--- src/rtl/mem_arb_pkg.sv ---
// Shared encodings and sizing helpers for the memory port arbiter.
package mem_arb_pkg;

    typedef enum logic {
        ST_IDLE   = 1'b0,
        ST_ACCESS = 1'b1
    } arb_state_t;

    typedef enum logic {
        OWN_IF = 1'b0,
        OWN_D  = 1'b1
    } arb_owner_t;

    // Bit width needed to hold values 0..n-1, never less than one bit.
    function automatic int unsigned width_for(input int unsigned n);
        return (n > 1) ? $clog2(n) : 1;
    endfunction

endpackage

--- src/rtl/mem_arb_select.sv ---
// Winner selection between fetch and data requests, with a data streak
// limiter so a steady data stream cannot starve instruction fetch.
module mem_arb_select
    import mem_arb_pkg::*;
#(
    parameter int unsigned MAX_DSTREAK = 4
) (
    input  logic clk,
    input  logic rst,
    input  logic idle,
    input  logic if_req,
    input  logic d_req,
    output logic if_gnt,
    output logic d_gnt
);

    localparam int unsigned SW = width_for(MAX_DSTREAK + 1);
    localparam logic [SW-1:0] STREAK_MAX = SW'(MAX_DSTREAK);

    logic [SW-1:0] streak;

    // Data wins unless fetch is waiting and data has used up its streak.
    always_comb begin
        if_gnt = 1'b0;
        d_gnt  = 1'b0;
        if (idle) begin
            if (d_req && !(if_req && (streak == STREAK_MAX))) begin
                d_gnt = 1'b1;
            end else if (if_req) begin
                if_gnt = 1'b1;
            end
        end
    end

    // Count data grants taken while fetch waits; clear once fetch is served or gone.
    always_ff @(posedge clk) begin
        if (rst) begin
            streak <= '0;
        end else if (if_gnt || !if_req) begin
            streak <= '0;
        end else if (d_gnt && (streak != STREAK_MAX)) begin
            streak <= streak + SW'(1);
        end
    end

endmodule

--- src/rtl/mem_port_arbiter.sv ---
// Shares a single-ported memory between the CPU fetch and data ports.
// One access at a time, strobes held MEM_LAT cycles, one-cycle rvalid pulse.
module mem_port_arbiter
    import mem_arb_pkg::*;
#(
    parameter int unsigned AW          = 32,
    parameter int unsigned DW          = 32,
    parameter int unsigned MEM_LAT     = 1,
    parameter int unsigned MAX_DSTREAK = 4
) (
    input  logic          clk,
    input  logic          rst,
    input  logic          if_req,
    input  logic [AW-1:0] if_addr,
    output logic          if_gnt,
    output logic [DW-1:0] if_rdata,
    output logic          if_rvalid,
    input  logic          d_req,
    input  logic          d_we,
    input  logic [AW-1:0] d_addr,
    input  logic [DW-1:0] d_wdata,
    output logic          d_gnt,
    output logic [DW-1:0] d_rdata,
    output logic          d_rvalid,
    output logic [AW-1:0] mem_addr,
    output logic [DW-1:0] mem_wdata,
    output logic          mem_read,
    output logic          mem_write,
    input  logic [DW-1:0] mem_rdata
);

    localparam int unsigned CW = width_for(MEM_LAT);
    localparam logic [CW-1:0] CNT_LOAD = CW'(MEM_LAT - 1);

    arb_state_t    state;
    arb_state_t    state_nxt;
    arb_owner_t    owner;
    logic [CW-1:0] cnt;
    logic          idle_c;
    logic          accept_c;
    logic          done_c;

    // Grants are only offered from IDLE and never while reset is asserted.
    assign idle_c = (state == ST_IDLE) && !rst;

    mem_arb_select #(
        .MAX_DSTREAK (MAX_DSTREAK)
    ) u_select (
        .clk    (clk),
        .rst    (rst),
        .idle   (idle_c),
        .if_req (if_req),
        .d_req  (d_req),
        .if_gnt (if_gnt),
        .d_gnt  (d_gnt)
    );

    // State register.
    always_ff @(posedge clk) begin
        if (rst) begin
            state <= ST_IDLE;
        end else begin
            state <= state_nxt;
        end
    end

    // Next state: enter ACCESS on a grant, leave when the latency count runs out.
    always_comb begin
        state_nxt = state;
        accept_c  = 1'b0;
        done_c    = 1'b0;
        case (state)
            ST_IDLE: begin
                if (if_gnt || d_gnt) begin
                    accept_c  = 1'b1;
                    state_nxt = ST_ACCESS;
                end
            end
            ST_ACCESS: begin
                if (cnt == '0) begin
                    done_c    = 1'b1;
                    state_nxt = ST_IDLE;
                end
            end
            default: state_nxt = ST_IDLE;
        endcase
    end

    // Access latches, memory strobes and latency counter.
    always_ff @(posedge clk) begin
        if (rst) begin
            owner     <= OWN_IF;
            cnt       <= '0;
            mem_addr  <= '0;
            mem_wdata <= '0;
            mem_read  <= 1'b0;
            mem_write <= 1'b0;
        end else if (accept_c) begin
            owner     <= d_gnt ? OWN_D : OWN_IF;
            cnt       <= CNT_LOAD;
            mem_addr  <= d_gnt ? d_addr : if_addr;
            mem_wdata <= d_gnt ? d_wdata : mem_wdata;
            mem_read  <= !(d_gnt && d_we);
            mem_write <= d_gnt && d_we;
        end else if (done_c) begin
            mem_read  <= 1'b0;
            mem_write <= 1'b0;
        end else if ((state == ST_ACCESS) && (cnt != '0)) begin
            cnt <= cnt - CW'(1);
        end
    end

    // Completion: capture read data for the owner and pulse its rvalid.
    always_ff @(posedge clk) begin
        if (rst) begin
            if_rdata  <= '0;
            if_rvalid <= 1'b0;
            d_rdata   <= '0;
            d_rvalid  <= 1'b0;
        end else begin
            if_rvalid <= done_c && (owner == OWN_IF);
            d_rvalid  <= done_c && (owner == OWN_D);
            if (done_c && !mem_write) begin
                if (owner == OWN_IF) begin
                    if_rdata <= mem_rdata;
                end else begin
                    d_rdata <= mem_rdata;
                end
            end
        end
    end

endmodule

--- config.mk ---
export PLATFORM = ihp-sg13g2
export DESIGN_NAME = mem_port_arbiter
export DESIGN_NICKNAME = d
export VERILOG_FILES = /design/src/rtl/mem_arb_pkg.sv /design/src/rtl/mem_arb_select.sv /design/src/rtl/mem_port_arbiter.sv
export SDC_FILE = /design/constraint.sdc
export NUM_CORES = 1
export LEC_CHECK = 0
export ABC_AREA = 1
export BUFFER_PORTS_ARGS = -buffer_cell sg13g2_buf_4
export CAP_MARGIN = 30
export CORE_UTILIZATION = 51
export DETAILED_ROUTE_END_ITERATION = 8
export PLACE_DENSITY_LB_ADDON = 0.08
export REMOVE_ABC_BUFFERS = 1
export SETUP_SLACK_MARGIN = 0.15
export SLEW_MARGIN = 20
export SYNTH_ARGS = -nofsm -noshare
export SYNTH_HDL_FRONTEND = slang
export SYNTH_SLANG_ARGS = --single-unit
--- constraint.sdc ---
create_clock -name clk -period 1.3 [get_ports clk]
set_input_delay 0.065 -clock clk [delete_from_list [all_inputs] [get_ports clk]]
set_output_delay 0.065 -clock clk [all_outputs]
set_load 0.05 [all_outputs]
==> results of run 1 <==
## power breakdown
group	switching [W]	internal (W)	total (W)
Sequential	0.000106	0.00609	0.00620
Combinational	0.00107	0.000928	0.00200
Clock	0.00157	0.00367	0.00523
## metal layers
layer / wire [um] / share of wire [%] / up-vias
Metal1: - / - / 3636
Metal2: 20100 / 56 / 3359
Metal3: 14400 / 40 / 227
Metal4: 1530 / 4.2 / 2
Metal5: 2 / 0.0055 / -
## per-stage QoR
step	hold WS (ns)	total power, W	instance area [um^2]	util [%]
2_1_floorplan	0.118	0.00710	12600	-
3_3_place_gp	0.237	0.00784	17300	71.4
3_5_place_dp	0.241	0.00787	17300	71.4
4_1_cts	0.00591	0.0133	20600	85.2
5_1_grt	0.000528	0.0138	21000	86.8
6_report	0.00718	0.0134	21000	86.8
## placed cells by master, fill, tap and decap left out, types with 2 or more instances in the layout
master         synthesis  layout
a21oi_1               69      67
a21oi_2                0       2
buf_1                 22      62
buf_16                 5      18
buf_2                 16      29
buf_4                  9     276
buf_8                  9      50
dfrbpq_1             138     135
dfrbpq_2               0       3
dlygate4sd3_1          0      94
inv_1                101     111
nand2_1               60      59
nand2_2               13      14
nand3_1               35      35
nand4_1               35      35
nor2_1                13      11
nor2_2                57      59
nor2b_1               37      34
nor2b_2               27      30
nor3_1                 5       3
nor3_2                 0       2
o21ai_1               96      96
tiehi                  1     138
## final cells by class
type | instances | share of cell area [%]
Inverter | 103 | 2.74
Clock buffer | 49 | 7.17
Timing Repair Buffer | 480 | 32.2
Tie cell | 138 | 4.77
Clock inverter | 10 | 0.259
Sequential cell | 138 | 32.3
Multi-Input combinational cell | 452 | 20.6
## final timing paths
path | from | endpoint | cells after the start | slack [ns]
min | rst | owner | 4 | 0.007
max reg2reg | u_select.streak[1] | mem_wdata[1] | 9 | 0.08
max | u_select.streak[1] | mem_wdata[1] | 9 | 0.08
min reg2reg | d_rdata[20] | d_rdata[20] | 2 | 0.29
## logic make-up after synthesis
group	after synthesis	synth area share, %
flip-flops	138	54.1
XOR/XNOR	1	0.116
AO/OA/AOI/OAI	165	12.0
AND/OR/NAND/NOR	286	22.2
other	1	0.0581
buffers and inverters	164	11.5
## critical path, cell delays in order (launching register included)
cell	delay, ns
dfrbpq_2	0.18
nor2_2	0.07
nand3_1	0.14
nand3_1	0.10
buf_2	0.11
buf_2	0.10
buf_8	0.09
buf_8	0.08
nand3_1	0.11
o21ai_1	0.10
## timing repair
item,4_1_cts,5_1_grt
hold endpoints to repair,127,0
pin swaps,4,5
setup buffers,14,5
hold buffers,94,0
setup endpoints to repair,43,105
gates resized for setup,30,61
## sequential cells by signal, indices dropped and copies added (netlist names), 3 cells and up
name / cells
d_rdata: 32
if_rdata: 32
mem_addr: 32
mem_wdata: 32
u_select.streak: 3
==> impl_metrics.toml, run 1 <==
[yosys]
yosys.area.top_type = "dfrbpq_1"
synthTopCellsByCount = "dfrbpq_1, inv_1, o21ai_1, a21oi_1, nand2_1"
ys.warnings.count = 1
seq_area_frac_synth_pct = 54.1
synth.cell_area_mm2 = 0.0125
ys_ff_latch = 138
yosysUniqueCellTypes = 25
synth_area_leaders = "dfrbpq_1, o21ai_1, a21oi_1"
synth_ff_type = "dfrbpq_1"
synth_area_per_cell_um2 = 16.5
syn_inst = 755
yosysMostFrequentCell = "dfrbpq_1"
netlist.area_leader.share_pct = 54.1

[global_route]
grt_pass1_vias = 7209
grt_most_used_layer = "Metal2"
metal2_usage_pct = 33.4
globalRoutemetal4Util_pct = 0.609
grt_pass1_wl_mm = 52.3
antenna_found_initial = 0
grt_max_degree = 17
grt_overflow_total = 0
grt_use_metal3_pct = 18.2
track_usage_pct = 12.6

[timing]
min_period_ns = 1.22
fmax_mhz = 819
finalCritPeriodShare_pct = 93.9
setup_tns_ns = 0
max_slew_margin_pct = 90.2
setup_ws_ns = 0.0791
finalHoldViolations = 0
drv_slew = 0
final-setup-viol-count = 0
drv_fanout = 1
fin_skew_ns = 0.0222
tightestPinTransition_ns = 0.246
rsz0062_at_grt = "yes"

[floorplanning]
core_mm2 = 0.0242
die_height_um = 191
tap_cells = 0
chipWidth_um = 191
die-area_mm2 = 0.0367
pin_count = 267
start_util_pct = 51.6
num_rows = 41

[cells_and_area]
n_antenna_cell = 0
area_growth_pct = 68.0
final_cells = 1370
nets = 1495
nFillCells = 747
drive_gt1_share_pct = 35.5
multi_input_area_mm2 = 0.00433
seqCellArea_mm2 = 0.00677

[clock_network]
htree_levels = 5
cts_buffers = 49
cts_num_sinks = 138
insertion_delay_ns = 0.38
clk_pin_slew_ns = 0.03
cts-root-buf = "buf_8"
max-clock-path-buffers = 3
cts_tree = "done"

[critical_path]
crit_arrival_ns = 1.45
cp_max_fo = 8
cp-end-kind = "flop"
critPathLaunchType = "flop"
crit_type = "flop to flop"
cp.required_ns = 1.53

[status]
failed_checks = "max-fanout violations"
status = "finished with violations"

[route]
wl_per_cell_um = 26.3
drcViolationCount = 0
drtPass1Iterations = 4
ant_nets = 0
num_vias = 7224
viasPerCell = 5.27
drt-initial-drc-count = 552
wl_mm = 36.1

[placed_design]
dp_cells = 1198
place_congestion = 0.579
dp_hpwl_mm = 23.8
io_buffers = 266
pre_cts_slack_ns = 0.0930

[power]
vdd_ir_drop_max_mv = 17.4
p_leak_nw = 445
powerDensity_mw_per_mm2 = 640

[hold_path]
hold_path.class = "input port to flop"

[run]
cap_violations = 0
Power figures use the tool's default switching activity.
==> inputs of run 2 (changes only) <==
- CORE_MARGIN: default -> 20
- clock period: 1.3 -> 1.24 ns (I/O delays scaled with it)
==> impl_metrics.toml, run 2 (same netlist as run 1, synthesis figures left out) <==
[clock_network]
cts_num_sinks = 138
clk_pin_slew_ns = 0.03
cts_buffers = 49
htree_levels = 5
cts-root-buf = "buf_8"
insertion_delay_ns = 0.37
cts_tree = "done"
max-clock-path-buffers = 3

[route]
ant_nets = 0
wl_per_cell_um = 33.7
num_vias = 8201
drt-initial-drc-count = 853
wl_mm = 47.0
viasPerCell = 5.88
drcViolationCount = 0
drtPass1Iterations = 5

[cells_and_area]
area_growth_pct = 76.9
multi_input_area_mm2 = 0.00441
nFillCells = 486
nets = 1519
postLayoutCoreUtil_pct = 93.6
final_common_cell = "buf_4"
layout_common_cells = "buf_4, tiehi, dfrbpq_1, inv_1"
seqCellArea_mm2 = 0.00677
n_antenna_cell = 0
drive_gt1_share_pct = 37.7

[status]
failed_checks = "max-fanout violations, negative setup slack"
status = "finished with violations"

[timing]
min_period_ns = 1.31
drv_fanout = 1
setup_ws_ns = -0.0685
final-setup-viol-count = 9
finalCritPeriodShare_pct = 106
drv_slew = 0
fin_skew_ns = 0.0141
max_slew_margin_pct = 89.7
finalHoldViolations = 0
fmax_mhz = 764
tightestPinTransition_ns = 0.259
setup_tns_ns = -0.222
rsz0062_at_grt = "yes"

[floorplanning]
chipWidth_um = 196
tap_cells = 0
start_util_pct = 52.9
die_height_um = 196
die-area_mm2 = 0.0386
core_mm2 = 0.0236
num_rows = 40
pin_count = 267

[hold_path]
min_from = "d_addr[6]"
hold_path.class = "input port to flop"

[power]
p_leak_nw = 393
p_total_w = 0.0146
vdd_ir_drop_max_mv = 13.9
sw_frac_of_total_pct = 22.2
p_clk_share_pct = 39.1
combPwrFrac_pct = 16.2
intPower_w = 0.0113
power_switching_w = 0.00324
power_frac_seq_pct = 44.6
powerDensity_mw_per_mm2 = 660

[global_route]
grt_pass1_vias = 7523
antenna_found_initial = 0
grt_overflow_total = 0
grt_pass1_wl_mm = 58.3
grt_max_degree = 17
track_usage_pct = 13.4

[placed_design]
pre_cts_slack_ns = 0.0692
place_congestion = 0.601
io_buffers = 266
dp_hpwl_mm = 24.3

[critical_path]
critPathLaunchType = "flop"
crit_type = "flop to flop"
cp.required_ns = 1.47
critical_path.startpoint = "u_select.streak[0]"
crit_arrival_ns = 1.54
reg2reg_from = "u_select.streak[0]"
cp-end-kind = "flop"
cp_max_fo = 2

[run]
cap_violations = 0
run 2: cell count changes in the layout (fill, tap and decap cells not counted), moves of 6 or more:
| cell | change |
|---|---|
| a21oi_2 | +6 |
| nand2_2 | +16 |
| buf_16 | +20 |
| a21oi_1 | -6 |
| nand2_1 | -16 |
| buf_8 | +6 |
run 2: power by group through the flow:
stage | Clock (W) | Combinational (W) | Sequential, W
finish | 0.00571 | 0.00237 | 0.00651
global route | 0.00590 | 0.00247 | 0.00652
CTS | 0.00552 | 0.00198 | 0.00649
detailed placement | 0 | 0.00172 | 0.00653
global placement | 0 | 0.00170 | 0.00652
floorplan | 0 | 0.000497 | 0.00694
run 2: worst paths after layout:
path                   to  slack (ns)  cells past startpoint
max           mem_addr[1]       -0.07                     11
min           mem_addr[6]       0.003                      5
max reg2reg   mem_addr[1]       -0.07                     11
min reg2reg  if_rdata[12]        0.29                      2
run 2: timing repair:
item	4_1_cts	5_1_grt
resized for setup	41	133
setup buffers	13	33
pin swaps	4	31
hold buffers	95	1
endpoints found under the hold margin	129	1
setup endpoints to repair	88	116
run 2: per-stage QoR:
| stage | std cells | hold WS (ns) | instance area, um^2 |
|---|---|---|---|
| finish | 1394 | 0.00314 | 22100 |
| global route | 1394 | 0.000454 | 22100 |
| CTS | 1360 | 0.00103 | 20700 |
| detailed placement | 1193 | 0.240 | 17300 |
| global placement | 1193 | 0.236 | 17300 |
| floorplan | 831 | 0.115 | 12600 |
run 2: final cells by class:
cell class | instances | area share [%]
clock buffers | 49 | 6.81
multi-input cells | 452 | 20.0
inverters | 103 | 2.64
flip-flops and latches | 138 | 30.6
clock inverters | 10 | 0.247
repair buffers | 504 | 35.2
tie cells | 138 | 4.54
run 2: per-layer routing:
metal	vias to the layer above	global-route usage, %	share of wire, %	routed length (um)
Metal1	3689	-	-	-
Metal2	3970	36.3	54	25200
Metal3	528	18.6	37	17600
Metal4	14	0.801	8.7	4090
Metal5	-	0	0.26	120
run 2: worst max-delay path: stages (launching register included):
cell and delay [ns]:
dfrbpq_2 0.19, nor2_2 0.07, nand3_1 0.15, nand3_1 0.11, buf_2 0.11, nand2_2 0.08, buf_2 0.11, buf_1 0.07
buf_2 0.08, nor2b_1 0.07, nor2_1 0.05, nor2_1 0.07
==> inputs of run 3 (changes only) <==
- ABC_AREA: 1 -> default
- CORE_UTILIZATION: 51 -> 50
==> impl_metrics.toml, run 3 <==
[status]
status = "finished with violations"
failed_checks = "max-fanout violations, negative setup slack"

[yosys]
synthMuxAreaShare_pct = 0
synth-compound-area-share_pct = 15.1
yosys.area_share.simple_pct = 18.1
ys.warnings.count = 1
synth_comb_area_leader = "simple AND/OR/NAND/NOR gates"
synthTopCellsByCount = "nand2_1, dfrbpq_1, a21oi_1, inv_1, nand2b_1"
synth_area_per_cell_um2 = 17.5
syn_inst = 661
synth-xor-area-share_pct = 0
yosysUniqueCellTypes = 30
synth_area_leaders = "dfrbpq_1, nand2_1, a21oi_1"
synth.cell_area_mm2 = 0.0116
ys_ff_latch = 138
synth_ff_type = "dfrbpq_1"
netlist.area_leader.share_pct = 58.4
seq_area_frac_synth_pct = 58.4
yosysMostFrequentCell = "nand2_1"
yosys.area.top_type = "dfrbpq_1"

[critical_path]
r2r-end = "mem_addr[4]"
worstPathCellList = "nand2b_2 > a21oi_2 > buf_8 > buf_1 > buf_2 > a21oi_1 > a221oi_1"
crit_arrival_ns = 1.48
critPathMaxStageDelay_ns = 0.21
rr_worst_depth = 7
cp.required_ns = 1.45
cp_slowest_cell = "dfrbpq_2"
r2r_slack_ns = -0.03
reg2reg_from = "state"
cp-end-kind = "flop"
critPathLaunchType = "flop"
crit_type = "flop to flop"
critical_path.startpoint = "state"
cp_max_fo = 8

[cells_and_area]
final_cells = 1310
nets = 1435
finish.instance_area_mm2 = 0.0210
drive_gt1_share_pct = 33.2
postLayoutCoreUtil_pct = 93.9
n_antenna_cell = 0
layout_common_cells = "buf_4, nand2_1, tiehi, dfrbpq_1, dlygate4sd3_1"
area_growth_pct = 81.4
final_common_cell = "buf_4"

[floorplanning]
chipWidth_um = 192
pin_count = 267
die-area_mm2 = 0.0369
start_util_pct = 51.7
num_rows = 39
tap_cells = 0
core_mm2 = 0.0224
die_height_um = 192

[global_route]
grt_pass1_vias = 7658
grt_overflow_total = 0
track_usage_pct = 15.6
antenna_found_initial = 0
grt_max_degree = 17
grt_pass1_wl_mm = 62.8

[route]
drtPass1Iterations = 5
drcViolationCount = 0
num_vias = 8281
drt-initial-drc-count = 926
viasPerCell = 6.32
ant_nets = 0
wl_per_cell_um = 38.2
wl_mm = 50.1

[clock_network]
cts_tree = "done"
cts-root-buf = "buf_8"
max-clock-path-buffers = 3
cts_num_sinks = 138
htree_levels = 5
insertion_delay_ns = 0.37
cts_buffers = 49
clk_pin_slew_ns = 0.03

[timing]
final-setup-viol-count = 2
rsz0062_at_grt = "yes"
tightestPinTransition_ns = 0.253
finalCritPeriodShare_pct = 102
setup_ws_ns = -0.0267
fin_skew_ns = 0.0108
drv_fanout = 1
fmax_mhz = 789
setup_tns_ns = -0.0409
max_slew_margin_pct = 89.9
finalHoldViolations = 0
min_period_ns = 1.27
drv_slew = 0

[placed_design]
dp_hpwl_mm = 24.1
place_congestion = 0.624
placed_cell_area_mm2 = 0.0164
io_buffers = 266
dp_cells = 1088

[hold_path]
min_from = "rst"
min_to = "mem_addr[21]"
hold_path.class = "input port to flop"
holdPathStages = 3

[power]
intPower_w = 0.0112
powerDensity_mw_per_mm2 = 686
combPwrFrac_pct = 15.2
power_frac_seq_pct = 45.0
power_switching_w = 0.00321
vdd_ir_drop_max_mv = 15.0
p_leak_nw = 370
p_clk_share_pct = 39.8
sw_frac_of_total_pct = 22.3

[run]
cap_violations = 0
==> run 3: area by class of cell <==
| cell class | instances | area [um^2] |
|---|---|---|
| repair buffers | 508 | 7510 |
| flip-flops and latches | 138 | 6770 |
| multi-input cells | 430 | 3950 |
| clock buffers | 49 | 1500 |
| fillers | 430 | 1370 |
| tie cells | 138 | 1000 |
| inverters | 37 | 201 |
| clock inverters | 10 | 54.4 |
==> run 3: metal layers <==
| layer | global-route usage [%] | wire length (um) | up-vias |
|---|---|---|---|
| Metal5 | 0 | 112 | - |
| Metal4 | 1.65 | 6730 | 22 |
| Metal3 | 20.8 | 19100 | 745 |
| Metal2 | 42.7 | 24200 | 4043 |
| Metal1 | - | - | 3471 |
==> run 3: cell families after synthesis <==
group / Yosys count
flip-flops: 138
AND/OR/NAND/NOR: 257
buffers and inverters: 92
AO/OA/AOI/OAI: 173
other: 1
==> run 3: worst max-delay path by stage <==
| stage | endpoint | cells after the start |
|---|---|---|
| after floorplan | mem_addr[0] | 4 |
| after global placement | mem_addr[2] | 5 |
| after detailed placement | d_rdata[2] | 6 |
| after CTS | if_gnt | 5 |
| after global routing | mem_addr[5] | 6 |
| final | mem_addr[4] | 7 |
==> run 3: through the flow <==
step	setup slack, ns	hold WS (ns)	total power [W]
after floorplan	-0.486	0.115	0.00723
after global placement	0.102	0.232	0.00802
after detailed placement	0.0606	0.235	0.00804
after CTS	0.0934	0.00735	0.0138
after global routing	-0.0527	0.0261	0.0147
final	-0.0267	0.0369	0.0144
==> run 3: power by group through the flow <==
stage	sequential, W	combinational [W]	clock (W)
global route	0.00649	0.00227	0.00590
finish	0.00648	0.00219	0.00573
CTS	0.00645	0.00186	0.00550
detailed placement	0.00649	0.00155	0
global placement	0.00648	0.00153	0
floorplan	0.00686	0.000369	0
==> run 3: what timing repair did <==
item / CTS / global route
hold endpoints to repair: 135 / 0
setup buffers: 10 / 20
hold buffers: 133 / 0
setup endpoints to repair: 108 / 105
pin swaps: 5 / 26
resized for setup: 25 / 85
==> run 3: critical path, delay by kind of cell, from the launching register on <==
kind            cells  cell delay (ns)
compound gates      3             0.41
buf+inv             3             0.33
flops               1             0.21
simple gates        1             0.16
